## config.mk

```make
export PLATFORM = ihp-sg13g2
export DESIGN_NAME = line_buffer_ctrl
export DESIGN_NICKNAME = d
export VERILOG_FILES = /design/src/rtl/lb_pkg.sv /design/src/rtl/lb_pos_counter.sv /design/src/rtl/line_buffer_ctrl.sv
export SDC_FILE = /design/constraint.sdc
export NUM_CORES = 1
export LEC_CHECK = 0
export BUFFER_PORTS_ARGS = -buffer_cell sg13g2_buf_1
export CAP_MARGIN = 5
export CORE_MARGIN = 20
export CORE_UTILIZATION = 35
export DETAILED_ROUTE_END_ITERATION = 10
export SLEW_MARGIN = 25
export SYNTH_ARGS = -nofsm -noshare
export SYNTH_HDL_FRONTEND = slang
export SYNTH_HIERARCHICAL = 1
export SYNTH_SLANG_ARGS = --single-unit
```

## constraint.sdc

```tcl
create_clock -name clk -period 3.4 [get_ports clk]
set_clock_uncertainty 0.05 [all_clocks]
set_input_delay 0.68 -clock clk [delete_from_list [all_inputs] [get_ports clk]]
set_output_delay 0.68 -clock clk [all_outputs]
set_load 0.1 [all_outputs]
```

## src/rtl/lb_pkg.sv

```systemverilog
`default_nettype none
// +----------------------------------------------------------------------+
// | lb_pkg : shared types and constants for the line-buffer controller   |
// | Rev 1.0                                                              |
// +----------------------------------------------------------------------+
package lb_pkg;

    typedef enum logic [1:0] {
        ST_IDLE   = 2'd0,
        ST_FILL   = 2'd1,
        ST_STREAM = 2'd2,
        ST_DONE   = 2'd3
    } lb_state_t;

    localparam int c_KERNEL_DEFAULT = 3;

endpackage
`default_nettype wire

```

## src/rtl/lb_pos_counter.sv

```systemverilog
`default_nettype none
// +----------------------------------------------------------------------+
// | lb_pos_counter : column/row position of the next pixel in a frame    |
// | Rev 1.0                                                              |
// +----------------------------------------------------------------------+
module lb_pos_counter #(
    parameter int IMG_WIDTH  = 10,
    parameter int IMG_HEIGHT = 10
) (
    input  logic                          clk,
    input  logic                          rst,
    input  logic                          inc,
    input  logic                          clr,
    output logic [$clog2(IMG_WIDTH)-1:0]  col,
    output logic [$clog2(IMG_HEIGHT)-1:0] row,
    output logic                          last
);

    localparam int CW = $clog2(IMG_WIDTH);
    localparam int RW = $clog2(IMG_HEIGHT);
    localparam logic [CW-1:0] c_COL_MAX = CW'(IMG_WIDTH - 1);
    localparam logic [RW-1:0] c_ROW_MAX = RW'(IMG_HEIGHT - 1);

    logic [CW-1:0] r_col;
    logic [RW-1:0] r_row;
    logic          w_last;

    assign w_last = (r_col == c_COL_MAX) && (r_row == c_ROW_MAX);

    // Saturates on the final pixel of the frame; only clr restarts it.
    always_ff @(posedge clk) begin
        if (rst || clr) begin
            r_col <= '0;
            r_row <= '0;
        end else if (inc && !w_last) begin
            if (r_col == c_COL_MAX) begin
                r_col <= '0;
                r_row <= r_row + 1'b1;
            end else begin
                r_col <= r_col + 1'b1;
            end
        end
    end

    assign col  = r_col;
    assign row  = r_row;
    assign last = w_last;

endmodule
`default_nettype wire

```

## src/rtl/line_buffer_ctrl.sv

```systemverilog
`default_nettype none
// +----------------------------------------------------------------------+
// | line_buffer_ctrl : shift/window sequencing for a line-buffer chain   |
// | Rev 1.0                                                              |
// +----------------------------------------------------------------------+
module line_buffer_ctrl
    import lb_pkg::*;
#(
    parameter int IMG_WIDTH  = 10,
    parameter int IMG_HEIGHT = 10,
    parameter int KERNEL     = c_KERNEL_DEFAULT
) (
    input  logic                          clk,
    input  logic                          rst,
    input  logic                          start,
    input  logic                          in_valid,
    output logic                          in_ready,
    output logic                          shift_en,
    output logic                          win_valid,
    input  logic                          win_ready,
    output logic [$clog2(IMG_WIDTH)-1:0]  col_idx,
    output logic [$clog2(IMG_HEIGHT)-1:0] row_idx,
    output logic                          busy,
    output logic                          frame_done
);

    localparam int CW = $clog2(IMG_WIDTH);
    localparam int RW = $clog2(IMG_HEIGHT);

    lb_state_t     r_state;
    lb_state_t     w_state_nxt;
    logic          r_win_valid;
    logic          r_frame_end;
    logic [CW-1:0] r_col_idx;
    logic [RW-1:0] r_row_idx;

    logic [CW-1:0] w_col;
    logic [RW-1:0] w_row;
    logic          w_last;
    logic          w_in_ready;
    logic          w_accept;
    logic          w_start_frame;
    logic          w_win_pix;

    // w_col/w_row is the position of the pixel being offered this cycle.
    lb_pos_counter #(
        .IMG_WIDTH  (IMG_WIDTH),
        .IMG_HEIGHT (IMG_HEIGHT)
    ) u_pos (
        .clk  (clk),
        .rst  (rst),
        .inc  (w_accept),
        .clr  (w_start_frame),
        .col  (w_col),
        .row  (w_row),
        .last (w_last)
    );

    always_comb begin
        w_state_nxt   = r_state;
        w_in_ready    = 1'b0;
        w_start_frame = 1'b0;

        if ((r_state == ST_FILL || r_state == ST_STREAM) && !r_frame_end)
            w_in_ready = !r_win_valid || win_ready;
        w_accept  = in_valid && w_in_ready;
        w_win_pix = (w_row >= RW'(KERNEL - 1)) && (w_col >= CW'(KERNEL - 1));

        case (r_state)
            ST_IDLE: begin
                if (start) begin
                    w_start_frame = 1'b1;
                    w_state_nxt   = ST_FILL;
                end
            end
            ST_FILL: begin
                if (w_accept && w_row == RW'(KERNEL - 1) && w_col == '0)
                    w_state_nxt = ST_STREAM;
            end
            ST_STREAM: begin
                // Last pixel is always window-producing, so wait for that window to drain.
                if (r_frame_end && (!r_win_valid || win_ready))
                    w_state_nxt = ST_DONE;
            end
            ST_DONE:  w_state_nxt = ST_IDLE;
            default:  w_state_nxt = ST_IDLE;
        endcase
    end

    always_ff @(posedge clk) begin
        if (rst) begin
            r_state     <= ST_IDLE;
            r_win_valid <= 1'b0;
            r_frame_end <= 1'b0;
            r_col_idx   <= '0;
            r_row_idx   <= '0;
        end else begin
            r_state <= w_state_nxt;
            if (w_start_frame) begin
                r_win_valid <= 1'b0;
                r_frame_end <= 1'b0;
                r_col_idx   <= '0;
                r_row_idx   <= '0;
            end else begin
                if (w_accept) begin
                    r_col_idx <= w_col;
                    r_row_idx <= w_row;
                    if (w_last)
                        r_frame_end <= 1'b1;
                end
                if (w_accept && w_win_pix)
                    r_win_valid <= 1'b1;
                else if (r_win_valid && win_ready)
                    r_win_valid <= 1'b0;
            end
        end
    end

    assign in_ready   = w_in_ready;
    assign shift_en   = w_accept;
    assign win_valid  = r_win_valid;
    assign col_idx    = r_col_idx;
    assign row_idx    = r_row_idx;
    assign busy       = (r_state != ST_IDLE);
    assign frame_done = (r_state == ST_DONE);

endmodule
`default_nettype wire

```

==> results.md, run 1 <==
- CP Capture Type: output pin
- Site row count: 19
- Clock period minus worst slack: approximately 2200 ps
- Diodes inserted: 0
- Cell with the most instances after synthesis: dfrbpq_1
- Die area: around 0.013 mm^2
- Max cap viols: 0
- Post-synthesis sequential area ratio: just under 50%
- Critical path class: in -> out
- Initial drt markers: 32
- Final Instance Area: approximately 0.0023 mm^2
- Worst-margin pin slew: 428 ps
- Final Hold Fails: 0
- VDD IR max: approximately 0.00065 V
- Yosys top cell area share: around half
- Average size of a mapped cell: 16.9 um^2
- Number of global-route vias before repair: roughly 920
- Chip Height: about 120 um
- Global-route usage over all layers: under 10%
- Root Buffer: buf_4
- Hold Path Cell Cnt: 2
- Cell count after synthesis: ~120
- Gpl congestion: 0.513
- Post-DP HPWL: 2640 um
- Vias: 868
- R2r setup slk: around 1900 ps
- Power Dens Cells: 200 mW/mm^2
- Cell Area, Placed: around 0.0022 mm^2
- Crit path max fanout: 4
- Routed WL per cell: between 20 and 25 um
- Antenna Nets Post-Route: 0
- Worst r2r path cells: 7
- Drt drc: 0
- H-tree depth: 2
- FILL cells: about 340
- Synth-to-layout area growth: 16.4%
- Initial Utilization: a little under two fifths
- Min-Delay Endpoint: r_frame_end$_SDFFE_PP0P_
- Initial antenna violation count: 0
- Crit path DAT: 1440 ps
- Main flop type after synthesis: dfrbpq_1
- Sequential cell area: approximately 980 um^2
- Gr ovfl total: 0
- Area contributors post-synth: dfrbpq_1, mux2_1, and2_1
- Post-CTS resize count: 0
- Nets: between 150 and 200
- Status: completed
- Slew Limit Fails: 0
- Die X: 115 um
- Netlist cell types: 26
- Core Util, Final: 42.9%
- End of the worst register-to-register path: u_pos/row[3]$_SDFFE_PP0P_
- CTS tree: done
- Pins over their fanout limit: 0
- Setup Viol. Count Final: 0
- Pleak: around 200 nW
- Num Clock Sinks: 20
- Largest net degree at the start of global routing: 9
- Core area: between 0.005 and 0.006 mm^2
- Yosys warnings: 4
- Final Power: ~0.00046 W
- Setup_tns: 0 ps
- Num CTS Buffers: 5
- Synth area leader: dfrbpq_1
- Top post-synthesis cells by count: dfrbpq_1, nor2_1, and2_1
- Post-synthesis register bit count: 20
- Hold Buf Count CTS: 0
- Synthesized area: about 0.002 mm^2
- Fmax: 0.460 GHz
- First-pass GRT wire length: 5460 um
- IO Count: 18
- Startpoint Class: input pin
- Number of port buffers: 17
- Clock Latency Late Sink: 180 ps
- # Taps: 0
- RSZ-0062 raised after global routing: false
- WP data required: approximately 2700 ps
- DRT Wirelength: between 3000 and 4000 um
- Worst hold path class: reg -> reg
- Period utilization: between 60% and 70%
- Maximum buffer depth of the clock tree: 2
- Vias per cell: about 5.5
- Pre-Repair DR Iteration Count: 4
- CTS clk-pin slew, worst paths: 40 ps
- Share of cells above drive strength 1: 6.92%
- R2r startpoint: r_state[1]$_SDFFE_PP0P_
- Hold Path Origin: r_frame_end$_SDFFE_PP0P_
- Multi-input logic area: ~920 um^2
- Setup bufs post-CTS: 0
- Relative slew slack: roughly 83%
==> state kept, by name, summed over array words and instances (netlist names) <==
| signal | count |
|---|---|
| r_frame_end | 1 |
| win_valid | 1 |
| u_pos/col | 4 |
| col_idx | 4 |
| row_idx | 4 |
| r_state | 2 |
| u_pos/row | 4 |
==> how the worst max path moves through the flow <==
stage / slack [ps] / from / cells after the start / end
after global placement: 1250 / win_ready / 4 / shift_en
final: 1230 / win_ready / 4 / shift_en
after floorplan: 1000 / win_ready / 2 / in_ready
after CTS: 1210 / win_ready / 4 / shift_en
after detailed placement: 1220 / win_ready / 4 / shift_en
after global routing: 1170 / win_ready / 4 / shift_en
==> cells by family after synthesis <==
logic type / count (synthesis) / share of synthesized area [%]
muxes: 9 / 8.43
and+or+nand+nor: 61 / 29.0
xor gates and xnor gates: 4 / 2.93
other: 2 / 0.733
DFF: 20 / 49.5
buffers and inverters: 9 / 3.48
AOI/OAI and AO/OA: 12 / 5.95
==> placed cells by master, fill, tap and decap left out, drive strengths merged <==
cell | Yosys | routed
nor4 | 4 | 4
inv | 7 | 7
o21ai | 3 | 3
a22oi | 1 | 1
xor2 | 1 | 1
nor3 | 8 | 8
tiehi | 2 | 20
dfrbpq | 20 | 20
buf | 2 | 26
nand2 | 5 | 5
nand2b | 7 | 7
and4 | 1 | 1
nand3 | 3 | 3
nand4 | 3 | 3
and2 | 10 | 10
or2 | 1 | 1
nor2b | 8 | 8
xnor2 | 3 | 3
a21oi | 6 | 6
a21o | 2 | 2
nor2 | 11 | 11
mux2 | 9 | 9
==> where the power goes <==
group | switching [W] | total, W | internal [W]
Combinational | 0.0000275 | 0.0000377 | 0.0000102
Clock | 0.0000477 | 0.000102 | 0.0000539
Sequential | 0.00000189 | 0.000322 | 0.000320
==> per-layer routing <==
metal   vias up  track usage [%]  share of wire, %  wire [um]
Metal1      474                -                 -          -
Metal2      382             8.67                52       1770
Metal3       12             6.30                46       1550
Metal4        0                0               1.7         57
Metal5        -                0                 0          0
==> area by class of cell <==
class                   instances  area share [%]
inverters                       7            1.65
clock buffers                   5            3.15
multi-input cells              86            39.8
repair buffers                 21            6.61
tie cells                      20            6.29
flip-flops and latches         20            42.5
==> critical path, cell delays in order <==
cell and delay [ps]:
buf_1 60, nor2b_1 70, nor4_2 230, buf_1 400
==> metrics by stage <==
| stage | hold slack (ps) | setup WS [ps] | cells |
|---|---|---|---|
| floorplan | 252 | 998 | 135 |
| global placement | 286 | 1250 | 154 |
| detailed placement | 301 | 1220 | 154 |
| CTS | 312 | 1210 | 159 |
| global route | 325 | 1170 | 159 |
| finish | 307 | 1230 | 159 |
(Power assumes the default switching activity.)
==> inputs of run 2 (changes only) <==
- clock period: 3.4 -> 2.2 ns (I/O delays scaled with it)
==> results.md, run 2 (synthesized netlist as in run 1, its figures left out) <==
- Critical path class: in -> out
- Clock period minus worst slack: ~1500 ps
- Post-CTS resize count: 0 (unchanged)
- Vias: 877 (+1.0%)
- Site row count: 19 (unchanged)
- Setup bufs post-CTS: 0 (unchanged)
- Finished Layout Cells: 159 (unchanged)
- Gr ovfl total: 0 (unchanged)
- Nets: 166 (unchanged)
- Maximum buffer depth of the clock tree: 2 (unchanged)
- Routed WL per cell: 21.2 um (-0.30%)
- Vias per cell: 5.52 (+1.0%)
- Fmax: 0.655 GHz
- Startpoint Class: input pin
- Hold Path Cell Cnt: 2 (unchanged)
- Power Dens Cells: 309 mW/mm^2 (+55%)
- Largest net degree at the start of global routing: 9 (unchanged)
- H-tree depth: 2 (unchanged)
- # Taps: 0 (unchanged)
- Placed insts: 154 (unchanged)
- Most frequent cells in the layout: dfrbpq_1, tiehi, buf_1
- Final Hold Fails: 0 (unchanged)
- Die area: 0.0133 mm^2 (unchanged)
- Initial drt markers: 29 (-9.4%)
- Cell Area, Placed: 0.00224 mm^2 (about the same)
- Drt drc: 0 (unchanged)
- Initial antenna violation count: 0 (unchanged)
- Pins over their fanout limit: 0 (unchanged)
- Num Clock Sinks: 20 (unchanged)
- Core area: 0.00538 mm^2 (unchanged)
- Clock power share: 22.2% (about the same)
- CTS clk-pin slew, worst paths: 40 ps (about the same)
- Period utilization: 69.4%
- Number of global-route vias before repair: 927 (+0.54%)
- Gpl congestion: 0.513 (about the same)
- Comb pwr share: 8.1% (about the same)
- First-pass GRT wire length: 5510 um (+0.81%)
- Clock Latency Late Sink: 190 ps (about the same)
- Int Pwr: 0.000594 W (+55%)
- Crit path DAT: 1040 ps (-400 ps)
- Pleak: 197 nW (+0.44%)
- Sequential Power Share: 69.7% (about the same)
- Max cap viols: 0 (unchanged)
- Post-DP HPWL: 2680 um (+1.3%)
- Slew Limit Fails: 0 (unchanged)
- VDD IR max: 0.00193 V (+200%)
- Antenna Nets Post-Route: 0 (unchanged)
- CP Capture Type: output pin
- Num CTS Buffers: 5 (unchanged)
- Setup Viol. Count Final: 0 (unchanged)
- CTS tree: done
- Pre-Repair DR Iteration Count: 4 (unchanged)
- Status: completed
- RSZ-0062 raised after global routing: false
- Worst r2r path cells: 7 (unchanged)
- Setup_tns: 0 ps (unchanged)
- Initial Utilization: 36.8% (unchanged)
- Die X: 115 um (unchanged)
- Final Power: 0.000714 W (+55%)
- Setup WS post-layout: 674 ps (-551 ps)
- Hold Buf Count CTS: 0 (unchanged)
- Worst-margin pin slew: 423 ps (-4.44 ps)
- Global-route usage over all layers: 3.79% (+0.11 points)
- IO Count: 18 (unchanged)
- Number of port buffers: 17 (unchanged)
- Relative slew slack: 83.1% (+0.18 points)
- Share of cells above drive strength 1: 7.55% (+0.63 points)
- WP data required: 1710 ps (-960 ps)
- Chip Height: 115 um (unchanged)
- Final Instance Area: 0.00231 mm^2 (about the same)
- DRT Wirelength: 3370 um (-0.30%)
- Diodes inserted: 0 (unchanged)
- Synth-to-layout area growth: 16.5% (about the same)
- Root Buffer: buf_4
- NetSw: 0.000120 W (+55%)
- Setup slack at placement: 653 ps (-564 ps)
- Sw frac: 16.7% (+0.053 points)
- Worst hold path class: reg -> reg
- Crit path max fanout: 4 (unchanged)
## run 2: cell types whose count changed in the layout (fill, tap and decap cells not counted)
cell,delta
buf_1,-1
buf_2,+1
## run 2: critical path, stage by stage
cell	delay (ps)
buf_1	60
nor2b_1	60
nor4_2	190
buf_2	280
## run 2: power groups by stage
| stage | clock network, W | registers, W | logic [W] |
|---|---|---|---|
| after floorplan | 0 | 0.000503 | 0.0000476 |
| after detailed placement | 0 | 0.000504 | 0.0000576 |
| after global routing | 0.000179 | 0.000498 | 0.0000628 |
| final | 0.000159 | 0.000498 | 0.0000578 |
| after CTS | 0.000166 | 0.000498 | 0.0000578 |
| after global placement | 0 | 0.000504 | 0.0000569 |
## run 2: final timing paths
kind | endpoint | startpoint | slack (ps)
hold reg to reg | r_frame_end$_SDFFE_PP0P_ | r_frame_end$_SDFFE_PP0P_ | 300
setup reg to reg | u_pos/row[1]$_SDFFE_PP0P_ | r_state[1]$_SDFFE_PP0P_ | 870
hold / removal | r_frame_end$_SDFFE_PP0P_ | r_frame_end$_SDFFE_PP0P_ | 300
setup / recovery | shift_en | win_ready | 670
## run 2: area by class of cell
type | count | area, um^2
Clock buffer | 5 | 72.6
Multi-Input combinational cell | 86 | 918
Inverter | 7 | 38.1
Timing Repair Buffer | 21 | 154
Fill cell | 339 | 3070
Sequential cell | 20 | 980
Tie cell | 20 | 145
## run 2: routing by layer
| layer | wire, um | vias up | track usage (%) | share of wire (%) |
|---|---|---|---|---|
| Metal2 | 1720 | 387 | 9.24 | 51 |
| Metal4 | 88 | 0 | 0 | 2.6 |
| Metal3 | 1560 | 14 | 6.27 | 46 |
| Metal1 | - | 476 | - | - |
| Metal5 | 0 | - | 0 | 0 |
## run 2: through the flow
| stage | hold WS [ps] | utilization [%] |
|---|---|---|
| 3_3_place_gp | 286 | 41.6 |
| 4_1_cts | 302 | 42.9 |
| 3_5_place_dp | 291 | 41.6 |
| 6_report | 297 | 42.9 |
| 5_1_grt | 322 | 42.9 |
| 2_1_floorplan | 252 | - |
==> inputs of run 3 (changes only) <==
- clock period: 2.2 -> 1.3 ns (I/O delays scaled with it)
==> results.md, run 3 (synthesized netlist as in run 1, its figures left out) <==
- Vias: 929 (+5.9%)
- Number of global-route vias before repair: 980 (+5.7%)
- # Taps: 0 (unchanged)
- Critical path class: reg -> out
- Post-DP HPWL: 2660 um (-0.69%)
- Share of cells above drive strength 1: 15.6% (+8.1 points)
- Routed WL per cell: 20.6 um (-2.8%)
- Worst r2r path cells: 7 (unchanged)
- DRT Wirelength: 3560 um (+5.8%)
- Maximum buffer depth of the clock tree: 2 (unchanged)
- Root Buffer: buf_4
- Drt drc: 0 (unchanged)
- Die X: 115 um (unchanged)
- Core area: 0.00538 mm^2 (unchanged)
- Gpl congestion: 0.508 (-0.84%)
- Num Clock Sinks: 20 (unchanged)
- Synth-to-layout area growth: 28.8%
- Vias per cell: 5.37 (-2.6%)
- Most frequent cells in the layout: buf_1, tiehi, dfrbpq_1
- Final Instance Area: 0.00255 mm^2 (+11%)
- Startpoint Class: flop
- Final Hold Fails: 0 (unchanged)
- End of the worst register-to-register path: u_pos/row[3]$_SDFFE_PP0P_
- H-tree depth: 2 (unchanged)
- Worst-margin pin slew: 423 ps (-0.281 ps)
- Initial Utilization: 36.8% (unchanged)
- Pins over their fanout limit: 0 (unchanged)
- Hold Buf Count CTS: 0 (unchanged)
- CTS clk-pin slew, worst paths: 40 ps (about the same)
- WP data required: 990 ps (-720 ps)
- Crit path max fanout: 2 (-2)
- Crit path DAT: 950 ps (-90 ps)
- CP Capture Type: output pin
- R2r setup slk: 80 ps (-790 ps)
- Site row count: 19 (unchanged)
- Largest net degree at the start of global routing: 9 (unchanged)
- Most common cell after layout, fill and taps aside: buf_1
- Period utilization: slightly below 100%
- Initial drt markers: 40 (+38%)
- Last element of the critical path: shift_en
- First-pass GRT wire length: 5620 um (+2.0%)
- Gr ovfl total: 0 (unchanged)
- IO Count: 18 (unchanged)
- Core Util, Final: 47.5% (+4.6 points)
- Max cap viols: 0 (unchanged)
- Chip Height: 115 um (unchanged)
- Pleak: 187 nW (-5.4%)
- Die area: 0.0133 mm^2 (unchanged)
- CTS tree: done
- Worst hold path class: in -> reg
- Pre-Repair DR Iteration Count: 4 (unchanged)
- CP startpoint: r_state[1]$_SDFFE_PP0P_
- Initial antenna violation count: 0 (unchanged)
- Fmax: ~0.79 GHz
- Slew Limit Fails: 0 (unchanged)
- Status: completed
- RSZ-0062 raised after global routing: true
- Num CTS Buffers: 5 (unchanged)
- Final Power: 0.00128 W (+79%)
- R2r startpoint: r_state[1]$_SDFFE_PP0P_
- Power Dens Cells: 502 mW/mm^2 (+62%)
- VDD IR max: 0.00333 V (+72%)
- Diodes inserted: 0 (unchanged)
- Global-route usage over all layers: 3.76% (-0.023 points)
- Cell Area, Placed: 0.00235 mm^2 (+5.1%)
- Antenna Nets Post-Route: 0 (unchanged)
- Setup Viol. Count Final: 0 (unchanged)
- Clock period minus worst slack: about 1300 ps
- Number of port buffers: 17 (unchanged)
- Hold Slack: 204 ps (-93.0 ps)
- Setup_tns: 0 ps (unchanged)
- Relative slew slack: 83.1% (about the same)
- Clock Latency Late Sink: 190 ps (about the same)
- Nets: 177 (+6.6%)
## run 3: changes by cell type in the layout (fill, tap and decap cells not counted)
| cell | before | now |
|---|---|---|
| buf_2 | 1 | 5 |
| buf_8 | 0 | 1 |
| buf_1 | 20 | 27 |
| nor4_1 | 2 | 1 |
| dfrbpq_2 | 0 | 2 |
| nand2_2 | 0 | 1 |
| buf_16 | 0 | 2 |
| nor3_2 | 0 | 3 |
| nor3_1 | 8 | 5 |
| nand2_1 | 5 | 4 |
| dfrbpq_1 | 20 | 18 |
| nor4_2 | 2 | 3 |
| nor2b_2 | 0 | 1 |
| nor2b_1 | 8 | 7 |
## run 3: final cells by class
cell class	instances	area (um^2)
tie	20	145
timing repair buffer	32	334
fill	326	2830
clock buffer	8	94.3
multi-input combinational	86	958
inverter	7	38.1
sequential	20	983
## run 3: worst max-delay path, cell delays in order, from the launching register on
cell and delay (ps):
dfrbpq_2 190, xnor2_1 130, nor4_2 140, buf_2 150, buf_16 80, buf_16 80
## run 3: power breakdown
group	total (W)	internal (W)	switching [W]
clock	0.000307	0.000167	0.000140
sequential	0.000841	0.000837	0.00000334
combinational	0.000134	0.0000545	0.0000790
## run 3: per-stage QoR
stage | setup slack (ps) | instances
floorplan | -110 | 135
global placement | -22.0 | 159
detailed placement | -58.3 | 159
CTS | -13.8 | 174
global route | -24.5 | 173
finish | 35.6 | 173
## run 3: how the worst min path moves through the flow
stage	slack [ps]	endpoint	cells after the start	from
final	200	r_state[1]$_SDFFE_PP0P_	2	rst
after global routing	190	r_state[1]$_SDFFE_PP0P_	2	rst
after CTS	190	r_state[1]$_SDFFE_PP0P_	2	rst
after detailed placement	320	u_pos/row[0]$_SDFFE_PP0P_	2	u_pos/row[0]$_SDFFE_PP0P_
after global placement	300	u_pos/col[3]$_SDFFE_PP0P_	2	u_pos/col[1]$_SDFFE_PP0P_
after floorplan	260	r_frame_end$_SDFFE_PP0P_	2	r_frame_end$_SDFFE_PP0P_
## run 3: per-layer routing
layer	routed length, um	part of all wire (%)	GRT usage (%)	vias to the layer above
Metal5	0	0	0	-
Metal4	56	1.6	0	0
Metal3	1610	45	6.30	12
Metal2	1890	53	9.10	414
Metal1	-	-	-	503
## run 3: what timing repair did
| item | CTS | global route |
|---|---|---|
| setup buffers | 7 | 2 |
| endpoints found under the setup margin | 1 | 12 |
| gates resized for setup | 4 | 5 |
| pin swaps | 2 | 4 |
